This design was run with a modified .lib file in place of the original IHP SG13G2 PDK's. Gate delays, capacitances and power were changed (see the excerpt below), so these are not the results of the original IHP SG13G2. The PDK's .lef, .gds and wire RC files are unchanged.

## src/rtl/wb_commit_pkg.sv

```systemverilog
// Shared constants for the writeback/commit stage: CSR addresses, mstatus bit
// positions and the commit FSM state encoding.
package wb_commit_pkg;

    localparam logic [11:0] CSR_MSTATUS  = 12'h300;
    localparam logic [11:0] CSR_MTVEC    = 12'h305;
    localparam logic [11:0] CSR_MSCRATCH = 12'h340;
    localparam logic [11:0] CSR_MEPC     = 12'h341;
    localparam logic [11:0] CSR_MCAUSE   = 12'h342;
    localparam logic [11:0] CSR_MCYCLE   = 12'hB00;
    localparam logic [11:0] CSR_MINSTRET = 12'hB02;

    localparam int MSTATUS_MIE  = 3;
    localparam int MSTATUS_MPIE = 7;

    localparam logic [0:0] WB_RUN   = 1'b0;
    localparam logic [0:0] WB_FLUSH = 1'b1;

endpackage

```

## src/rtl/wb_csr_file.sv

```systemverilog
// Machine-mode CSR storage, write decode, read mux and counters.
// Counters exist only when WB_COUNTERS_EN is defined.
module wb_csr_file
    import wb_commit_pkg::*;
#(
    parameter int              XLEN        = 64,
    parameter logic [XLEN-1:0] MTVEC_RESET = 64'h0000_0000_8000_0000
) (
    input  logic            clock,
    input  logic            reset,
    input  logic            csr_we_i,
    input  logic [11:0]     csr_addr_i,
    input  logic [XLEN-1:0] csr_wdata_i,
    input  logic            trap_i,
    input  logic            mret_i,
    input  logic            retire_i,
    input  logic [XLEN-1:0] trap_pc_i,
    input  logic [XLEN-1:0] trap_cause_i,
    input  logic [11:0]     csr_raddr_i,
    output logic [XLEN-1:0] csr_rdata_o,
    output logic [XLEN-1:0] trap_vec_o,
    output logic [XLEN-1:0] mepc_o
);

    logic            mie_r;
    logic            mpie_r;
    logic [XLEN-1:0] mtvec_r;
    logic [XLEN-1:0] mscratch_r;
    logic [XLEN-1:0] mepc_r;
    logic [XLEN-1:0] mcause_r;

    // mstatus: trap entry and MRET take precedence over a software write
    always_ff @(posedge clock or negedge reset) begin
        if (!reset) begin
            mie_r  <= 1'b0;
            mpie_r <= 1'b0;
        end else if (trap_i) begin
            mpie_r <= mie_r;
            mie_r  <= 1'b0;
        end else if (mret_i) begin
            mie_r  <= mpie_r;
            mpie_r <= 1'b1;
        end else if (csr_we_i && (csr_addr_i == CSR_MSTATUS)) begin
            mie_r  <= csr_wdata_i[MSTATUS_MIE];
            mpie_r <= csr_wdata_i[MSTATUS_MPIE];
        end
    end

    // Plain CSRs; csr_we_i is never set together with trap_i
    always_ff @(posedge clock or negedge reset) begin
        if (!reset) begin
            mtvec_r    <= MTVEC_RESET;
            mscratch_r <= {XLEN{1'b0}};
            mepc_r     <= {XLEN{1'b0}};
            mcause_r   <= {XLEN{1'b0}};
        end else if (trap_i) begin
            mepc_r   <= trap_pc_i;
            mcause_r <= trap_cause_i;
        end else if (csr_we_i) begin
            case (csr_addr_i)
                CSR_MTVEC:    mtvec_r    <= csr_wdata_i;
                CSR_MSCRATCH: mscratch_r <= csr_wdata_i;
                CSR_MEPC:     mepc_r     <= {csr_wdata_i[XLEN-1:2], 2'b00};
                CSR_MCAUSE:   mcause_r   <= csr_wdata_i;
                default:      mtvec_r    <= mtvec_r;
            endcase
        end
    end

`ifdef WB_COUNTERS_EN
    localparam logic [XLEN-1:0] ONE = {{(XLEN-1){1'b0}}, 1'b1};

    logic [XLEN-1:0] mcycle_r;
    logic [XLEN-1:0] minstret_r;

    // Free-running counters; a software write wins over that cycle's increment
    always_ff @(posedge clock or negedge reset) begin
        if (!reset) begin
            mcycle_r   <= {XLEN{1'b0}};
            minstret_r <= {XLEN{1'b0}};
        end else begin
            if (csr_we_i && (csr_addr_i == CSR_MCYCLE)) begin
                mcycle_r <= csr_wdata_i;
            end else begin
                mcycle_r <= mcycle_r + ONE;
            end
            if (csr_we_i && (csr_addr_i == CSR_MINSTRET)) begin
                minstret_r <= csr_wdata_i;
            end else if (retire_i) begin
                minstret_r <= minstret_r + ONE;
            end
        end
    end
`else
    logic unused_retire_s;
    assign unused_retire_s = retire_i;
`endif

    // Read mux returns pre-edge values; unmapped addresses read zero
    always_comb begin
        csr_rdata_o = {XLEN{1'b0}};
        case (csr_raddr_i)
            CSR_MSTATUS: begin
                csr_rdata_o[MSTATUS_MIE]  = mie_r;
                csr_rdata_o[MSTATUS_MPIE] = mpie_r;
            end
            CSR_MTVEC:    csr_rdata_o = mtvec_r;
            CSR_MSCRATCH: csr_rdata_o = mscratch_r;
            CSR_MEPC:     csr_rdata_o = mepc_r;
            CSR_MCAUSE:   csr_rdata_o = mcause_r;
`ifdef WB_COUNTERS_EN
            CSR_MCYCLE:   csr_rdata_o = mcycle_r;
            CSR_MINSTRET: csr_rdata_o = minstret_r;
`endif
            default:      csr_rdata_o = {XLEN{1'b0}};
        endcase
    end

    assign trap_vec_o = {mtvec_r[XLEN-1:2], 2'b00};
    assign mepc_o     = mepc_r;

endmodule

```

## src/rtl/wb_commit.sv

```systemverilog
// Writeback/commit stage: regfile write register, trap/MRET redirect FSM and
// machine CSRs (counters optional via WB_COUNTERS_EN).
module wb_commit
    import wb_commit_pkg::*;
#(
    parameter int              XLEN         = 64,
    parameter int              FLUSH_CYCLES = 2,
    parameter logic [XLEN-1:0] MTVEC_RESET  = 64'h0000_0000_8000_0000
) (
    input  logic            clock,
    input  logic            reset,
    input  logic            valid_i,
    input  logic            wen_i,
    input  logic [4:0]      rd_i,
    input  logic [XLEN-1:0] wdata_i,
    input  logic            csr_wen_i,
    input  logic [11:0]     csr_addr_i,
    input  logic [XLEN-1:0] csr_wdata_i,
    input  logic            exception_i,
    input  logic [XLEN-1:0] mcause_i,
    input  logic [XLEN-1:0] pc_i,
    input  logic            mret_i,
    input  logic [11:0]     csr_raddr_i,
    output logic [XLEN-1:0] csr_rdata_o,
    output logic            rf_wen_o,
    output logic [4:0]      rf_rd_o,
    output logic [XLEN-1:0] rf_wdata_o,
    output logic            redirect_valid_o,
    output logic [XLEN-1:0] redirect_pc_o,
    output logic            flush_o,
    output logic            retire_o
);

    localparam logic [3:0] FLUSH_LAST = 4'(FLUSH_CYCLES - 1);

    logic [0:0]      state_r;
    logic [3:0]      flush_cnt_r;
    logic            live_s;
    logic            trap_s;
    logic            mret_s;
    logic            csr_we_s;
    logic            retire_s;
    logic            rf_we_s;
    logic [XLEN-1:0] trap_vec_s;
    logic [XLEN-1:0] mepc_s;

    // Anything arriving while flushing is dropped without side effects
    assign live_s   = valid_i & (state_r == WB_RUN);
    assign trap_s   = live_s & exception_i;
    assign mret_s   = live_s & mret_i & ~exception_i;
    assign csr_we_s = live_s & csr_wen_i & ~exception_i;
    assign retire_s = live_s & ~exception_i;
    assign rf_we_s  = live_s & wen_i & ~exception_i & (rd_i != 5'd0);

    wb_csr_file #(
        .XLEN        (XLEN),
        .MTVEC_RESET (MTVEC_RESET)
    ) u_csr (
        .clock        (clock),
        .reset        (reset),
        .csr_we_i     (csr_we_s),
        .csr_addr_i   (csr_addr_i),
        .csr_wdata_i  (csr_wdata_i),
        .trap_i       (trap_s),
        .mret_i       (mret_s),
        .retire_i     (retire_s),
        .trap_pc_i    (pc_i),
        .trap_cause_i (mcause_i),
        .csr_raddr_i  (csr_raddr_i),
        .csr_rdata_o  (csr_rdata_o),
        .trap_vec_o   (trap_vec_s),
        .mepc_o       (mepc_s)
    );

    // Regfile write port and retire pulse, one cycle behind the memory stage
    always_ff @(posedge clock or negedge reset) begin
        if (!reset) begin
            rf_wen_o   <= 1'b0;
            rf_rd_o    <= 5'd0;
            rf_wdata_o <= {XLEN{1'b0}};
            retire_o   <= 1'b0;
        end else begin
            rf_wen_o <= rf_we_s;
            retire_o <= retire_s;
            if (rf_we_s) begin
                rf_rd_o    <= rd_i;
                rf_wdata_o <= wdata_i;
            end
        end
    end

    // Commit FSM: redirect pulses on the first flush cycle, flush lasts FLUSH_CYCLES
    always_ff @(posedge clock or negedge reset) begin
        if (!reset) begin
            state_r          <= WB_RUN;
            flush_cnt_r      <= 4'd0;
            redirect_valid_o <= 1'b0;
            redirect_pc_o    <= {XLEN{1'b0}};
            flush_o          <= 1'b0;
        end else begin
            case (state_r)
                WB_RUN: begin
                    redirect_valid_o <= 1'b0;
                    flush_o          <= 1'b0;
                    flush_cnt_r      <= 4'd0;
                    if (trap_s || mret_s) begin
                        state_r          <= WB_FLUSH;
                        redirect_valid_o <= 1'b1;
                        flush_o          <= 1'b1;
                        redirect_pc_o    <= trap_s ? trap_vec_s : mepc_s;
                    end
                end
                WB_FLUSH: begin
                    redirect_valid_o <= 1'b0;
                    if (flush_cnt_r == FLUSH_LAST) begin
                        state_r     <= WB_RUN;
                        flush_o     <= 1'b0;
                        flush_cnt_r <= 4'd0;
                    end else begin
                        flush_cnt_r <= flush_cnt_r + 4'd1;
                    end
                end
                default: begin
                    state_r          <= WB_RUN;
                    flush_cnt_r      <= 4'd0;
                    redirect_valid_o <= 1'b0;
                    flush_o          <= 1'b0;
                end
            endcase
        end
    end

endmodule

```

## config.mk

```make
export PLATFORM = ihp-sg13g2
export DESIGN_NAME = wb_commit
export DESIGN_NICKNAME = d
export VERILOG_FILES = /design/src/rtl/wb_commit_pkg.sv /design/src/rtl/wb_csr_file.sv /design/src/rtl/wb_commit.sv
export SDC_FILE = /design/constraint.sdc
export NUM_CORES = 1
export LEC_CHECK = 0
export BUFFER_PORTS_ARGS = -buffer_cell sg13g2_buf_2
export CAP_MARGIN = 20
export CORE_UTILIZATION = 25
export CTS_BUF_LIST = sg13g2_buf_2 sg13g2_buf_4 sg13g2_buf_8
export DETAILED_ROUTE_END_ITERATION = 16
export HOLD_SLACK_MARGIN = 0.1
export LIB_FILES = /design/modified/sg13g2_stdcell_typ_1p20V_25C.lib
export MAX_ROUTING_LAYER = Metal4
export PLACE_DENSITY = 0.55
export SETUP_SLACK_MARGIN = 0.3
export SLEW_MARGIN = 20
export SYNTH_ARGS = -nofsm -noshare
export SYNTH_HDL_FRONTEND = slang
export SYNTH_SLANG_ARGS = --single-unit
export TNS_END_PERCENT = 10
```

## constraint.sdc

```tcl
create_clock -name clock -period 2.55 [get_ports clock]
set_input_delay 0.51 -clock clock [delete_from_list [all_inputs] [get_ports clock]]
set_output_delay 0.51 -clock clock [all_outputs]
set_load 0.05 [all_outputs]
```

## ihp-sg13g2_excerpts/config.mk

```make
# Some lines of ihp-sg13g2/config.mk
# A value set with ?= is a default, which the design's own settings replace.
export DONT_USE_CELLS += \
sg13g2_lgcp_1 \
sg13g2_sighold \
sg13g2_slgcp_1 \
sg13g2_dfrbp_2
export MIN_ROUTING_LAYER    ?= Metal2
export MAX_ROUTING_LAYER    ?= Metal5
```

## ihp-sg13g2_excerpts/tech.lef

```lef
# Some lines of ihp-sg13g2/lef/sg13g2_tech.lef
LAYER Metal1
  TYPE ROUTING ;
  DIRECTION HORIZONTAL ;
  PITCH 0.42 ;
  WIDTH 0.16 ;
END Metal1
LAYER Metal2
  TYPE ROUTING ;
  DIRECTION VERTICAL ;
  PITCH 0.48 ;
  WIDTH 0.20 ;
END Metal2
LAYER Metal3
  TYPE ROUTING ;
  DIRECTION HORIZONTAL ;
  PITCH 0.42 ;
  WIDTH 0.20 ;
END Metal3
LAYER Metal4
  TYPE ROUTING ;
  DIRECTION VERTICAL ;
  PITCH 0.48 ;
  WIDTH 0.20 ;
END Metal4
LAYER Metal5
  TYPE ROUTING ;
  DIRECTION HORIZONTAL ;
  PITCH 0.42 ;
  WIDTH 0.20 ;
END Metal5
# Some lines of ihp-sg13g2/lef/sg13g2_stdcell.lef
SITE CoreSite
  CLASS CORE ;
  SIZE 0.48 BY 3.78 ;
END CoreSite
```

## ihp-sg13g2_excerpts/setRC.tcl

```tcl
# Some lines of ihp-sg13g2/setRC.tcl
# kohm/um and pF/um, for estimates until the routed wires are extracted.
set_layer_rc -layer Metal2 -resistance 2.53519E-03 -capacitance 1.69121E-04
set_layer_rc -layer Metal3 -resistance 1.54329E-03 -capacitance 1.82832E-04
set_layer_rc -layer Metal4 -resistance 6.31424E-04 -capacitance 1.66454E-04
set_layer_rc -layer Metal5 -resistance 6.84051E-04 -capacitance 8.57431E-05
set_wire_rc -signal -resistance 2.07259E-03 -capacitance 1.73072E-04
set_wire_rc -clock -resistance 2.48603E-03 -capacitance 1.44812E-04
```

## ihp-sg13g2_excerpts/modified/cells.lib

```liberty
/* modified .lib (not the original values) */
/* An excerpt, not the whole library; the values are the modified ones that the flow read. It holds,
   for a selection of cell families, the type with the most instances after synthesis (run 1). Some
   cells of the worst setup path after layout (run 1) are included. Some of that path's arcs have
   their delay table, with only the index points near the path's slews and loads. Where several
   tables fit an arc's edges, the slowest sets its delay; tables that set no delay on this path are
   left out. The other tables are samples, cut to their first index points. Everything else is left
   out. */
/* /design/modified/sg13g2_stdcell_typ_1p20V_25C.lib (modified) */
library (sg13g2_stdcell_typ_1p20V_25C) {
  delay_model : table_lookup;
  capacitive_load_unit (1,pf);
  leakage_power_unit : "1pW";
  time_unit : "1ns";
  voltage_unit : "1V";
  input_threshold_pct_fall : 50;
  input_threshold_pct_rise : 50;
  nom_voltage : 1.2;
  output_threshold_pct_fall : 50;
  output_threshold_pct_rise : 50;
  slew_lower_threshold_pct_fall : 20;
  slew_lower_threshold_pct_rise : 20;
  slew_upper_threshold_pct_fall : 80;
  slew_upper_threshold_pct_rise : 80;
  power_lut_template (POWER_7x7ds1) {
    variable_1 : input_transition_time;
    variable_2 : total_output_net_capacitance;
  }
  lu_table_template (TIMING_DELAY_7x7ds1) {
    variable_1 : input_net_transition;
    variable_2 : total_output_net_capacitance;
  }
  power_lut_template (passive_POWER_7x1ds1) {
    variable_1 : input_transition_time;
  }
  cell (sg13g2_a21oi_1) {
    area : 9.072;
    cell_leakage_power : 168.281;
    pin (Y) {
      direction : "output";
      function : "!((A1*A2)+B1)";
      max_capacitance : 0.3;
    }
    pin (A1) {
      direction : "input";
      capacitance : 0.00310434;
    }
    pin (A2) {
      direction : "input";
      capacitance : 0.00314097;
    }
    pin (B1) {
      direction : "input";
      capacitance : 0.00296464;
    }
  }
  cell (sg13g2_a21oi_2) {
    area : 14.5152;
    pin (Y) {
      direction : "output";
      function : "!((A1*A2)+B1)";
      max_capacitance : 0.6;
      timing () {
        related_pin : "A2";
        timing_sense : negative_unate;
        timing_type : combinational;
        cell_fall (TIMING_DELAY_7x7ds1) {
          index_1 ("0.0186, 0.0966");
          index_2 ("0.001, 0.0468, 0.078");
          values ( \
            "0.0435759, 0.14758, 0.21621", \
            "0.0735095, 0.187584, 0.256758" \
          );
        }
      }
    }
    pin (A1) {
      direction : "input";
      capacitance : 0.00598743;
    }
    pin (A2) {
      direction : "input";
      capacitance : 0.00626269;
    }
    pin (B1) {
      direction : "input";
      capacitance : 0.00580931;
    }
  }
  cell (sg13g2_and2_1) {
    area : 9.072;
    cell_leakage_power : 242.194;
    pin (X) {
      direction : "output";
      function : "(A*B)";
      max_capacitance : 0.3;
      timing () {
        related_pin : "A";
        timing_sense : positive_unate;
        timing_type : combinational;
        cell_rise (TIMING_DELAY_7x7ds1) {
          index_1 ("0.0186, 0.0966");
          index_2 ("0.001, 0.0234, 0.039");
          values ( \
            "0.0716013, 0.145889, 0.193088", \
            "0.106366, 0.181705, 0.228822" \
          );
        }
      }
    }
    pin (A) {
      direction : "input";
      capacitance : 0.00254256;
    }
    pin (B) {
      direction : "input";
      capacitance : 0.00253612;
    }
  }
  cell (sg13g2_buf_16) {
    area : 45.36;
    pin (X) {
      direction : "output";
      function : "A";
      max_capacitance : 4.8;
      timing () {
        related_pin : "A";
        timing_sense : positive_unate;
        timing_type : combinational;
        cell_fall (TIMING_DELAY_7x7ds1) {
          index_1 ("0.0186, 0.0966");
          index_2 ("0.001, 0.3744");
          values ( \
            "0.0927907, 0.190453", \
            "0.147231, 0.246795" \
          );
        }
      }
    }
    pin (A) {
      direction : "input";
      capacitance : 0.0168794;
    }
  }
  cell (sg13g2_buf_2) {
    area : 9.072;
    cell_leakage_power : 232.378;
    pin (X) {
      direction : "output";
      function : "A";
      max_capacitance : 0.6;
    }
    pin (A) {
      direction : "input";
      capacitance : 0.00259307;
    }
  }
  cell (sg13g2_dfrbpq_1) {
    area : 48.9888;
    cell_leakage_power : 1306.92;
    pin (Q) {
      direction : "output";
      function : "IQ";
      max_capacitance : 0.3;
      timing () {
        related_pin : "CLK";
        timing_sense : non_unate;
        timing_type : rising_edge;
        cell_rise (TIMING_DELAY_7x7ds1) {
          index_1 ("0.0186, 0.0966");
          index_2 ("0.001, 0.0234");
          values ( \
            "0.192264, 0.272514", \
            "0.238476, 0.319433" \
          );
        }
      }
    }
    pin (CLK) {
      direction : "input";
      capacitance : 0.00310204;
      internal_power () {
        rise_power (passive_POWER_7x1ds1) {
          index_1 ("0.0186, 0.0966, 0.174");
          values ( \
            "0.0108259, 0.0104473, 0.0104732" \
          );
        }
      }
    }
    pin (D) {
      direction : "input";
      capacitance : 0.00158997;
    }
    pin (RESET_B) {
      direction : "input";
      capacitance : 0.00569706;
    }
    ff (IQ,IQN) {
      clear : "RESET_B'";
      clocked_on : "CLK";
      next_state : "D";
    }
  }
  cell (sg13g2_inv_1) {
    area : 5.4432;
    cell_leakage_power : 139.867;
    pin (Y) {
      direction : "output";
      function : "!(A)";
      max_capacitance : 0.3;
      timing () {
        related_pin : "A";
        timing_sense : negative_unate;
        timing_type : combinational;
        cell_rise (TIMING_DELAY_7x7ds1) {
          index_1 ("0.0186, 0.0966, 0.174");
          index_2 ("0.001, 0.0234");
          values ( \
            "0.0187139, 0.0772562", \
            "0.0362484, 0.115915", \
            "0.045008, 0.146537" \
          );
        }
      }
    }
    pin (A) {
      direction : "input";
      capacitance : 0.00349829;
    }
  }
  cell (sg13g2_mux2_1) {
    area : 18.144;
    cell_leakage_power : 423.703;
    pin (X) {
      direction : "output";
      function : "(!S*A0)+(S*A1)";
      max_capacitance : 0.3;
      timing () {
        related_pin : "A0";
        timing_sense : positive_unate;
        timing_type : combinational;
        cell_rise (TIMING_DELAY_7x7ds1) {
          index_1 ("0.0186, 0.0966, 0.174");
          index_2 ("0.001, 0.0234, 0.039");
          values ( \
            "0.0917597, 0.173782, 0.225339", \
            "0.133007, 0.215416, 0.267085", \
            "0.161076, 0.244522, 0.296357" \
          );
        }
      }
      internal_power () {
        related_pin : "S";
        rise_power (POWER_7x7ds1) {
          index_1 ("0.0186, 0.0966");
          index_2 ("0.001, 0.0234, 0.039");
          values ( \
            "0.00689835, 0.0071876, 0.0072085", \
            "0.00682893, 0.00710351, 0.0071479" \
          );
        }
      }
    }
    pin (A0) {
      direction : "input";
      capacitance : 0.00294738;
    }
    pin (A1) {
      direction : "input";
      capacitance : 0.00305769;
    }
    pin (S) {
      direction : "input";
      capacitance : 0.00535333;
    }
  }
  cell (sg13g2_nand2_2) {
    area : 10.8864;
    pin (Y) {
      direction : "output";
      function : "!(A*B)";
      max_capacitance : 0.6;
      timing () {
        related_pin : "B";
        timing_sense : negative_unate;
        timing_type : combinational;
        cell_fall (TIMING_DELAY_7x7ds1) {
          index_1 ("0.0186, 0.0966");
          index_2 ("0.001, 0.0468");
          values ( \
            "0.0486327, 0.193118", \
            "0.0831655, 0.246722" \
          );
        }
      }
    }
    pin (A) {
      direction : "input";
      capacitance : 0.00659811;
    }
    pin (B) {
      direction : "input";
      capacitance : 0.00674149;
    }
  }
  cell (sg13g2_nand3_1) {
    area : 9.072;
    cell_leakage_power : 110.725;
    pin (Y) {
      direction : "output";
      function : "!(A*B*C)";
      max_capacitance : 0.3;
      internal_power () {
        related_pin : "C";
        rise_power (POWER_7x7ds1) {
          index_1 ("0.0186, 0.0966");
          index_2 ("0.001, 0.0234, 0.039");
          values ( \
            "0.00244479, 0.00245718, 0.002416", \
            "0.00222409, 0.00234627, 0.00234024" \
          );
        }
      }
    }
    pin (A) {
      direction : "input";
      capacitance : 0.00339813;
    }
    pin (B) {
      direction : "input";
      capacitance : 0.0035512;
    }
    pin (C) {
      direction : "input";
      capacitance : 0.00351542;
    }
  }
  cell (sg13g2_nor2_1) {
    area : 7.2576;
    cell_leakage_power : 115.264;
    pin (Y) {
      direction : "output";
      function : "!(A+B)";
      max_capacitance : 0.3;
    }
    pin (A) {
      direction : "input";
      capacitance : 0.00386166;
    }
    pin (B) {
      direction : "input";
      capacitance : 0.00370721;
    }
  }
  cell (sg13g2_nor2_2) {
    area : 10.8864;
    pin (Y) {
      direction : "output";
      function : "!(A+B)";
      max_capacitance : 0.3;
      timing () {
        related_pin : "A";
        timing_sense : negative_unate;
        timing_type : combinational;
        cell_rise (TIMING_DELAY_7x7ds1) {
          index_1 ("0.0186, 0.0966");
          index_2 ("0.001, 0.0234");
          values ( \
            "0.0618495, 0.166739", \
            "0.0984831, 0.21493" \
          );
        }
      }
    }
    pin (A) {
      direction : "input";
      capacitance : 0.00737022;
    }
    pin (B) {
      direction : "input";
      capacitance : 0.00711749;
    }
  }
  cell (sg13g2_o21ai_1) {
    area : 9.072;
    cell_leakage_power : 195.026;
    pin (Y) {
      direction : "output";
      function : "!((A1+A2)*B1)";
      max_capacitance : 0.3;
      timing () {
        related_pin : "B1";
        timing_sense : negative_unate;
        timing_type : combinational;
        when : "(!A1 * A2)";
        cell_rise (TIMING_DELAY_7x7ds1) {
          index_1 ("0.0186, 0.0966, 0.174");
          index_2 ("0.001, 0.0234");
          values ( \
            "0.0212312, 0.084129", \
            "0.0404935, 0.119277", \
            "0.050635, 0.148595" \
          );
        }
      }
    }
    pin (A1) {
      direction : "input";
      capacitance : 0.00387728;
    }
    pin (A2) {
      direction : "input";
      capacitance : 0.00384169;
    }
    pin (B1) {
      direction : "input";
      capacitance : 0.00369107;
    }
  }
  cell (sg13g2_or2_1) {
    area : 9.072;
    cell_leakage_power : 170.045;
    pin (X) {
      direction : "output";
      function : "(A+B)";
      max_capacitance : 0.3;
      timing () {
        related_pin : "A";
        timing_sense : positive_unate;
        timing_type : combinational;
        cell_rise (TIMING_DELAY_7x7ds1) {
          index_1 ("0.0186, 0.0966, 0.174");
          index_2 ("0.001, 0.0234");
          values ( \
            "0.059185, 0.128458", \
            "0.0982069, 0.168029", \
            "0.123372, 0.194107" \
          );
        }
      }
    }
    pin (A) {
      direction : "input";
      capacitance : 0.00298719;
    }
    pin (B) {
      direction : "input";
      capacitance : 0.00277952;
    }
  }
  cell (sg13g2_xnor2_1) {
    area : 14.5152;
    cell_leakage_power : 280.464;
    pin (Y) {
      direction : "output";
      function : "!(A^B)";
      max_capacitance : 0.3;
      timing () {
        related_pin : "A";
        timing_sense : non_unate;
        timing_type : combinational;
        cell_rise (TIMING_DELAY_7x7ds1) {
          index_1 ("0.0186, 0.0966, 0.174");
          index_2 ("0.001, 0.0234");
          values ( \
            "0.0456927, 0.156589", \
            "0.0688278, 0.18361", \
            "0.0831996, 0.206948" \
          );
        }
      }
    }
    pin (A) {
      direction : "input";
      capacitance : 0.00702724;
    }
    pin (B) {
      direction : "input";
      capacitance : 0.00636039;
    }
  }
}
```

(results with the modified .lib)
# The excerpt's cells in the synthesized netlist (run 1)
# synth_cell_usage
cell	n	area_um2
dfrbpq_1	400	19595.5
mux2_1	351	6368.5
nand3_1	198	1796.3
a21oi_1	138	1251.9
o21ai_1	105	952.6
buf_2	64	580.6
inv_1	52	283.0
nor2_1	45	326.6
and2_1	29	263.1
buf_16	7	317.5
xnor2_1	3	43.5
nor2_2	2	21.8
or2_1	2	18.1
nand2_2	1	10.9
types not in the excerpt (20)	413	4026.9
all cells	1810	35856.9

# Worst setup path after layout (run 1), arc by arc
# Loads are pin plus wire capacitance. Wire resistance can move a delay away from a plain table lookup.
# layout_path_start
kind	input to output
port_arrival_ns	0.5100
# layout_path_arcs
cell	pins	edge_in_out	wire_delay_in_ns	input_transition_ns	fanout	load_pF	arc_delay_ns
buf_16	A -> X	fall -> fall	0.0002	0.0005	2	0.0110	0.0827
nor2_2	A -> Y	fall -> rise	0.0000	0.0257	1	0.0093	0.1045
buf_8	A -> X	rise -> rise	0.0000	0.0871	4	0.0448	0.1557
nand2_2	B -> Y	rise -> fall	0.0026	0.0546	2	0.0127	0.1036
buf_8	A -> X	fall -> fall	0.0002	0.1082	1	0.0088	0.1568
nor4_2	A -> Y	fall -> rise	0.0001	0.0328	2	0.0187	0.3483
buf_8	A -> X	rise -> rise	0.0001	0.3538	7	0.1203	0.3060
buf_16	A -> X	rise -> rise	0.0033	0.1180	7	0.0622	0.1652
buf_16	A -> X	rise -> rise	0.0021	0.0483	8	0.0555	0.1191
a21oi_2	A2 -> Y	rise -> fall	0.0002	0.0415	1	0.0098	0.0728
o21ai_1	B1 -> Y	fall -> rise	0.0001	0.0679	1	0.0162	0.0827
buf_8	A -> X	rise -> rise	0.0003	0.1542	1	0.0556	0.1967
# layout_path_end
t_arrival_ns	2.4145
t_required_ns	2.0400
setup_slack_ns	-0.3745

(results with the modified .lib)
==> results of run 1 <==
## kinds of logic (layout without fill, tap and decap cells)
group / count (synthesis) / in the layout / synth area share (%)
AND/OR/NAND/NOR: 567 / 567 / 13.9
flip-flops: 400 / 400 / 54.6
multiplexers: 351 / 351 / 17.8
AO/OA/AOI/OAI: 274 / 274 / 7.10
buffers and inverters: 215 / 999 / 6.51
XOR/XNOR: 3 / 3 / 0.121
## layout by cell type (no fill, tap or decap), types with 3 or more instances in the layout
cell type    n
nor4_2       5
and2_1      29
buf_16      25
nand2b_1     5
nand2_2     22
inv_1       54
nor2_2       5
buf_4       43
o21ai_1    105
xnor2_1      3
nand4_1     78
nand3_1    198
buf_2      509
buf_8      182
a21oi_2      5
a21oi_1    133
nor4_1       3
a22oi_1     29
nor2_1      42
dfrbpq_1   399
buf_1      183
mux2_1     351
inv_2        3
nand2_1    163
## flip-flops by register name, summed over array words and instances, names as in the netlist, 4 cells and up
name              count
u_csr.mepc_o         64
u_csr.mtvec_r        64
flush_cnt_r           4
rf_wdata_o           64
u_csr.mcause_r       64
u_csr.mscratch_r     64
rf_rd_o               5
redirect_pc_o        64
## power by group
part	switching (mW)	internal [mW]	total [mW]
Clock	1.77	2.15	3.93
Sequential	0.747	10.9	11.7
Combinational	3.49	2.11	5.60
Total	6.01	15.2	21.2
## per-stage QoR
step | hold slack [ps] | instance area [um2] | worst slack (ps)
after detailed placement | 332 | 42300 | -907
after global placement | 331 | 42300 | -938
after CTS | 145 | 45300 | -400
final | 195 | 46000 | -374
after global routing | 124 | 46000 | -540
after floorplan | 337 | 35900 | -19.5
## worst min path at each step
stage | start | endpoint | slack [ps] | depth (start not counted)
final | pc_i[0] | u_csr.mepc_o[0]$_DFFE_PN0P_ | 200 | 3
after global routing | pc_i[4] | u_csr.mepc_o[4]$_DFFE_PN0P_ | 120 | 2
after CTS | pc_i[0] | u_csr.mepc_o[0]$_DFFE_PN0P_ | 140 | 3
after detailed placement | flush_o$_DFFE_PN0P_ | flush_o$_DFFE_PN0P_ | 330 | 2
after global placement | rf_rd_o[4]$_DFFE_PN0P_ | rf_rd_o[4]$_DFFE_PN0P_ | 330 | 2
after floorplan | u_csr.mepc_o[1]$_DFFE_PN0P_ | redirect_pc_o[1]$_DFFE_PN0P_ | 340 | 2
## what timing repair did
action / 4_1_cts / 5_1_grt
pin swaps: 17 / 19
gates cloned: 0 / 0
setup buffers: 10 / 4
endpoints found under the setup margin: 87 / 228
gates resized for setup: 191 / 71
## critical path: cells and delay by family
| family | cells | cell delay, ps |
|---|---|---|
| compound gates | 2 | 150 |
| buf+inv | 7 | 1200 |
| simple gates | 3 | 550 |
## cell type report
cell class | count | area (um2) | area share (%)
clock buffer | 65 | 1530 | 3.33
sequential | 400 | 19600 | 42.6
timing repair buffer | 877 | 10500 | 22.8
inverter | 52 | 283 | 0.616
clock inverter | 5 | 32.7 | 0.0710
multi-input combinational | 1195 | 14100 | 30.6
## routing by layer
metal,share of wire (%),GRT usage (%),up-vias,wire length [um]
Metal2,47,16.6,7537,49700
Metal3,51,14.5,197,54000
Metal1,-,-,8309,-
Metal4,1.3,0.0487,0,1390
Metal5,0,-,-,0
==> flow_metrics.py, run 1 <==
metrics = {
    "outcome": {
        "status": "complete, but fails checks",
        "violations": "setup timing",
    },
    "layout": {
        "fill_cells": 9087,
        "nNetsFinal": 2878,
        "syn_to_final_growth_pct": 28.2,
        "fin_cells": 2594,
        "diodes": 0,
        "drive_gt1_share_pct": 31.1,
        "final_core_util_pct": 32.5,
    },
    "drt": {
        "postRouteAntennaNets": 0,
        "wl_per_cell_um": 40.5,
        "vias": 16000,
        "drt_iter0_drc": 877,
        "wirelength_um": 105000,
        "drc": 0,
        "drt-pass1-iter-count": 5,
        "viasPerCell": 6.18,
    },
    "yosys": {
        "syn_nets": 2102,
        "ys_top_cells_by_area": "dfrbpq_1 55%, mux2_1 18%, nand3_1 5.0%, nand2_1 3.7%, a21oi_1 3.5%",
        "yosysWarnings": 1,
        "synth.top_cell.area_share_pct": 54.6,
        "ys_top_cells_by_count": "400 x dfrbpq_1, 351 x mux2_1, 198 x nand3_1",
        "synth.distinct_cells": 34,
        "syn_inst": 1810,
        "synth_seq_area_share_pct": 54.6,
        "synth.cell_area_um2": 35900,
        "syn_avg_cell_area_um2": 19.8,
        "synthFlopType": "dfrbpq_1",
        "yosys.area.top_type": "dfrbpq_1",
        "synth_most_common_cell": "dfrbpq_1",
        "ys_ff_latch": 400,
    },
    "power_and_ir_drop": {
        "max-vdd-ir-drop_v": 0.0162,
        "p_leak_nw": 8340,
        "pwr_density_cell_nw_per_um2": 461,
        "total_power_mw": 21.2,
    },
    "placed_design": {
        "gp_congestion": 0.721,
        "dp_hpwl_um": 85200,
        "port_buffers": 492,
        "dp_cells": 2510,
    },
    "floorplanning": {
        "tap_cells": 0,
        "num_rows": 99,
        "start_util_pct": 25.3,
        "dieWidth_um": 414,
        "ios": 493,
        "dieArea_um2": 171000,
        "die_y_um": 414,
        "core_um2": 142000,
    },
    "timing": {
        "timing.fmax_ghz": 0.342,
        "hold_viol": 0,
        "slew_viol_final": 0,
        "setup_viol": 64,
        "max_slew.worst_pin.slew_ps": 397,
        "final.setup_skew_ps": 16.9,
        "slew-limit-headroom_pct": 84.2,
        "fanout_violations": 0,
        "setup_tns_ps": -17070,
        "rsz0062_at_grt": "yes",
        "fin_crit_sh_pct": 115,
        "setup_slack_ps": -374,
        "finalCriticalPeriod_ps": 2920,
    },
    "grt": {
        "grt_usage_pct": 10.7,
        "grt_overflow": 0,
        "grt_pass1_vias": 17700,
        "antenna_found_initial": 2,
        "grt_pass1_wl_um": 149000,
        "grt_max_degree": 9,
    },
    "setup_path": {
        "crit_top_cell": "buf_8",
        "critPathLaunchType": "input port",
        "cp-startpoint": "csr_raddr_i[4]",
        "r2r_cells": 7,
        "max_stage_delay_ps": 350,
        "worstSetupPathType": "input port to output port",
        "crit_path_max_fanout": 8,
        "cp.required_ps": 2040,
        "end_kind": "output port",
        "crit_path_top_delay_cell": "nor4_2",
        "rr_endpoint": "u_csr.mtvec_r[15]$_DFFE_PN0P_",
        "r2r_slack_ps": 310,
        "crit_chain": "buf_16 > nor2_2 > buf_8 > nand2_2 > buf_8 > nor4_2 > buf_8 > buf_16 > buf_16 > a21oi_2 > o21ai_1 > buf_8",
        "critPathCapture": "csr_rdata_o[12]",
        "r2r-start": "state_r$_DFF_PN0_",
        "critPathArrivalTime_ps": 2410,
    },
    "clocking": {
        "clk_pin_slew_ps": 60,
        "cts_buffers": 60,
        "htreeDepth": 3,
        "cts.hold.buffers_added": 0,
        "clockBufferDepth": 3,
        "cts_tree": "done",
        "cts_sinks": 400,
        "cts_root_buf": "buf_8",
        "clk_latency_ps": 540,
    },
    "job": {
        "drv_cap": 0,
    },
    "min_path": {
        "hold_class": "input port to flip-flop",
    },
}
No activity file was read; power rests on OpenSTA's default activity.
==> inputs of run 2 (changes only) <==
- RECOVER_POWER: unset -> 25
(results with the modified .lib)
==> run 2 against run 1 <==
The flow still finishes with violations (setup timing). Clock power about the same. Utilization down 0.17 points. Wire length about the same. Clock-buffer cell count unchanged. Cell count unchanged. Sequential share of layout area up 0.22 points. Clock skew up 3.3 ps. Die area unchanged. Non-clock buffer count unchanged. Flip-flop and latch count unchanged.
==> flow_metrics.py, run 2 (synthesis gave the netlist of run 1 again) <==
metrics = {
    "outcome": {
        "status": "complete, but fails checks",
        "violations": "setup timing",
    },
    "timing": {
        "fin_crit_sh_pct": 115,
        "final.setup_skew_ps": 20.3,
        "finalCriticalPeriod_ps": 2920,
        "slew-limit-headroom_pct": 77.8,
        "setup_slack_ps": -374,
        "hold_viol": 0,
        "rsz0062_at_grt": "yes",
        "max_slew.worst_pin.slew_ps": 557,
        "setup_viol": 64,
        "fanout_violations": 0,
        "slew_viol_final": 0,
        "timing.fmax_ghz": 0.342,
    },
    "drt": {
        "wl_per_cell_um": 40.5,
        "drt_iter0_drc": 852,
        "postRouteAntennaNets": 0,
        "drc": 0,
        "drt-pass1-iter-count": 5,
        "viasPerCell": 6.18,
        "vias": 16000,
        "wirelength_um": 105000,
    },
    "floorplanning": {
        "num_rows": 99,
        "dieArea_um2": 171000,
        "ios": 493,
        "tap_cells": 0,
        "core_um2": 142000,
        "die_y_um": 414,
        "start_util_pct": 25.3,
        "dieWidth_um": 414,
    },
    "layout": {
        "final_cell_mix": "496 x buf_2, 400 x dfrbpq_1, 351 x mux2_1, 209 x buf_1, 198 x nand3_1",
        "drive_gt1_share_pct": 30.0,
        "final_core_util_pct": 32.3,
        "syn_to_final_growth_pct": 27.6,
        "diodes": 0,
        "nNetsFinal": 2878,
        "fin_area_um2": 45700,
        "layout_commonest_cell": "buf_2",
    },
    "placed_design": {
        "gp_congestion": 0.721,
        "dp_slack_ps": -907,
        "place_area_um2": 42300,
        "dp_hpwl_um": 85200,
        "port_buffers": 492,
    },
    "grt": {
        "grt_usage_pct": 10.7,
        "grt_max_degree": 9,
        "antenna_found_initial": 2,
        "grt_pass1_wl_um": 149000,
        "grt_pass1_vias": 17700,
        "grt_overflow": 0,
    },
    "clocking": {
        "clk_pin_slew_ps": 60,
        "htreeDepth": 3,
        "cts.hold.buffers_added": 0,
        "cts_sinks": 400,
        "cts_tree": "done",
        "clockBufferDepth": 3,
        "cts_root_buf": "buf_8",
        "cts_buffers": 60,
        "clk_latency_ps": 540,
    },
    "setup_path": {
        "crit_path_max_fanout": 8,
        "critPathLaunchType": "input port",
        "critPathArrivalTime_ps": 2410,
        "cp.required_ps": 2040,
        "worstSetupPathType": "input port to output port",
        "end_kind": "output port",
    },
    "power_and_ir_drop": {
        "total_power_mw": 21.2,
        "max-vdd-ir-drop_v": 0.0162,
        "p_leak_nw": 8340,
        "pwr_density_cell_nw_per_um2": 463,
    },
    "job": {
        "drv_cap": 0,
    },
    "min_path": {
        "hold_class": "input port to flip-flop",
    },
}
[run 2: changes by cell type in the layout (fill, tap and decap cells not counted), moves of 3 or more]
cell	before	now
buf_4	43	40
buf_8	182	173
buf_2	509	496
buf_1	183	209
[run 2: area by class of cell]
type / instances / area (um2)
fill: 9106 / 95800
clock buffer: 65 / 1530
sequential: 400 / 19600
multi-input combinational: 1195 / 14100
timing repair buffer: 877 / 10200
inverter: 52 / 283
clock inverter: 5 / 32.7
[run 2: worst paths after layout]
check	from	endpoint	slack, ps	cells after the start
hold / removal	pc_i[0]	u_csr.mepc_o[0]$_DFFE_PN0P_	200	3
hold reg to reg	flush_o$_DFFE_PN0P_	flush_o$_DFFE_PN0P_	350	2
min in group asynchronous	reset	u_csr.mepc_o[26]$_DFFE_PN0P_	620	1
setup reg to reg	state_r$_DFF_PN0_	u_csr.mtvec_r[15]$_DFFE_PN0P_	250	7
setup / recovery	csr_raddr_i[4]	csr_rdata_o[12]	-370	12
max in group asynchronous	reset	rf_wdata_o[57]$_DFFE_PN0P_	190	5
[run 2: power by group]
part           internal (mW)  switching [mW]  total [mW]
Clock                   2.15            1.77        3.92
Combinational           2.09            3.48        5.57
Sequential              10.9           0.749        11.7
Total                   15.2            6.00        21.2
[run 2: layer usage]
| layer | part of all wire [%] | GRT usage [%] | wire length [um] | vias up |
|---|---|---|---|---|
| Metal1 | - | - | - | 8305 |
| Metal2 | 47 | 16.6 | 49600 | 7520 |
| Metal3 | 51 | 14.5 | 54000 | 199 |
| Metal4 | 1.3 | 0.0487 | 1400 | 0 |
| Metal5 | 0 | - | 0 | - |
[run 2: stage by stage]
step	hold WS (ps)	TNS, ps	cells
3_5_place_dp	332	-48550	2510
5_1_grt	124	-28930	2594
6_report	198	-17080	2594
3_3_place_gp	331	-46360	2508
4_1_cts	145	-20270	2590
2_1_floorplan	337	-148	1810
[run 2: what timing repair did]
action                                 in CTS  in global routing
resized for setup                         191                 71
setup endpoints to repair                  87                228
pin swaps                                  17                 19
endpoints found under the hold margin       0                  0
gates cloned                                0                  0
setup buffers                              10                  4
[run 2: critical path, stage by stage]
cell and delay (ps):
buf_16 80, nor2_2 100, buf_8 160, nand2_2 100, buf_8 160, nor4_2 350
buf_8 310, buf_16 170, buf_16 120, a21oi_2 70, o21ai_1 80, buf_8 200
==> inputs of run 3 (changes only) <==
- SYNTH_HIERARCHICAL: unset -> 1
(results with the modified .lib)
==> run 3 against run 2 <==
The flow still finishes with violations (setup timing). Critical path depth shrank 2. Clock-buffer cell count grew 1. Synthesized area shrank 3.8%. Critical path type unchanged. Largest cell class unchanged. Largest power group unchanged.
==> flow_metrics.py, run 3 <==
metrics = {
    "timing": {
        "holdWs_ps": 208,
        "final.setup_skew_ps": 19.4,
        "rsz0062_at_grt": "yes",
        "setup_tns_ps": -5650,
        "fanout_violations": 0,
        "hold_viol": 0,
        "setup_viol": 84,
        "setup_slack_ps": -122,
        "slew_viol_final": 0,
        "finalCriticalPeriod_ps": 2670,
        "max_slew.worst_pin.slew_ps": 480,
        "timing.fmax_ghz": 0.374,
        "fin_crit_sh_pct": 105,
        "slew-limit-headroom_pct": 80.9,
    },
    "placed_design": {
        "port_buffers": 492,
        "dp_hpwl_um": 84000,
        "dp_slack_ps": -607,
        "gp_congestion": 0.736,
    },
    "clocking": {
        "cts_sinks": 400,
        "cts_buffers": 61,
        "clk_pin_slew_ps": 50,
        "cts_tree": "done",
        "cts_root_buf": "buf_8",
        "clockBufferDepth": 3,
        "clk_latency_ps": 550,
        "htreeDepth": 3,
    },
    "yosys": {
        "synth_most_common_cell": "dfrbpq_1",
        "syn_inst": 1850,
        "synth.cell_area_um2": 34500,
        "synth_seq_area_share_pct": 56.8,
        "synthFlopType": "dfrbpq_1",
        "ys_top_cells_by_count": "400 x dfrbpq_1, 326 x nand2_1, 256 x a22oi_1",
        "ys_top_cells_by_area": "dfrbpq_1 57%, mux2_1 10%, a22oi_1 8.1%, nand2_1 6.9%, a21oi_1 3.6%",
        "synth.distinct_cells": 30,
        "ys_ff_latch": 400,
        "syn_avg_cell_area_um2": 18.6,
        "synth.top_cell.area_share_pct": 56.8,
        "yosys.area.top_type": "dfrbpq_1",
        "yosysWarnings": 4,
    },
    "layout": {
        "syn_to_final_growth_pct": 30.0,
        "final_core_util_pct": 32.9,
        "diodes": 0,
        "layout_commonest_cell": "buf_2",
        "nNetsFinal": 2856,
        "final_cell_mix": "465 x buf_2, 400 x dfrbpq_1, 310 x nand2_1, 256 x a22oi_1, 195 x mux2_1",
        "drive_gt1_share_pct": 30.1,
    },
    "setup_path": {
        "crit_path_max_fanout": 8,
        "worstSetupPathType": "input port to output port",
        "critPathLaunchType": "input port",
        "cp.required_ps": 2040,
        "critPathArrivalTime_ps": 2160,
        "end_kind": "output port",
    },
    "grt": {
        "grt_usage_pct": 10.9,
        "grt_max_degree": 9,
        "grt_overflow": 0,
        "antenna_found_initial": 0,
        "grt_pass1_vias": 17600,
        "grt_pass1_wl_um": 147000,
    },
    "power_and_ir_drop": {
        "pwr_density_cell_nw_per_um2": 473,
        "total_power_mw": 21.2,
        "p_leak_nw": 7970,
        "max-vdd-ir-drop_v": 0.00909,
    },
    "floorplanning": {
        "num_rows": 97,
        "dieWidth_um": 406,
        "dieArea_um2": 165000,
        "tap_cells": 0,
        "core_um2": 136000,
        "start_util_pct": 25.3,
        "ios": 493,
        "die_y_um": 406,
    },
    "drt": {
        "vias": 16300,
        "wl_metal2_um": 51000,
        "drt_iter0_drc": 798,
        "metal4_length_um": 2000,
        "route.metal3.wl_um": 50900,
        "drt-pass1-iter-count": 5,
        "postRouteAntennaNets": 0,
        "wl_per_cell_um": 40.4,
        "dr.max_layer_used": "Metal4",
        "viasPerCell": 6.33,
        "wirelength_um": 104000,
        "drc": 0,
    },
    "outcome": {
        "status": "complete, but fails checks",
        "violations": "setup timing",
    },
    "job": {
        "drv_cap": 0,
    },
    "min_path": {
        "hold_class": "input port to flip-flop",
    },
}
-- run 3: layout make-up --
cell class | instances | area [um2]
flip-flops and latches | 400 | 19600
clock inverters | 7 | 49.0
tie cells | 2 | 14.5
fillers | 8756 | 91200
repair buffers | 853 | 10800
clock buffers | 66 | 1560
multi-input cells | 1164 | 12400
inverters | 82 | 448
-- run 3: worst max-delay path, stage by stage --
cell      delay (ps)
buf_16            80
nor4_2           280
buf_8            230
nand3b_1         180
buf_8            210
buf_16           150
buf_2            130
or2_1            120
o21ai_1           70
buf_8            190
-- run 3: repair_timing --
action,in CTS,in global routing
gates cloned,0,0
pin swaps,138,98
gates resized for setup,188,30
setup endpoints to repair,324,336
hold buffers,0,2
hold endpoints to repair,0,2
setup buffers,4,3
-- run 3: worst paths after layout --
kind | from | endpoint | slack, ps | cells past startpoint
worst max-delay path | csr_raddr_i[3] | csr_rdata_o[39] | -120 | 10
max in group asynchronous | reset | u_csr/mcause_r[50]$_DFFE_PN0P_ | 780 | 4
worst min-delay path | rd_i[3] | rf_rd_o[3]$_DFFE_PN0P_ | 210 | 3
min in group asynchronous | reset | rf_wdata_o[13]$_DFFE_PN0P_ | 550 | 2
worst min register to register | rf_rd_o[3]$_DFFE_PN0P_ | rf_rd_o[3]$_DFFE_PN0P_ | 340 | 2
worst max register to register | state_r$_DFF_PN0_ | u_csr/mtvec_r[25]$_DFFE_PN0P_ | -50 | 10
-- run 3: stage by stage --
step / std cells / area, um2
3_5_place_dp: 2492 / 41400
5_1_grt: 2574 / 44800
2_1_floorplan: 1851 / 34600
4_1_cts: 2569 / 44600
6_report: 2574 / 44800
3_3_place_gp: 2491 / 41400
-- run 3: cell families after synthesis --
family	share of synthesized area [%]
AO/OA/AOI/OAI	13.4
AND/OR/NAND/NOR	11.7
XOR/XNOR	0.126
multiplexers	10.3
other	0.0211
flip-flops	56.8
buffers and inverters	7.57
-- run 3: routing by layer --
metal   global-route usage [%]  vias up
Metal5                       -        -
Metal4                   0.111        0
Metal3                    14.1      347
Metal2                    17.8     7808
Metal1                       -     8133
-- run 3: report_power, final --
group / switching, mW / internal, mW / total (mW)
combinational: 3.55 / 1.91 / 5.46
clock: 1.76 / 2.18 / 3.96
sequential: 0.838 / 11.0 / 11.8
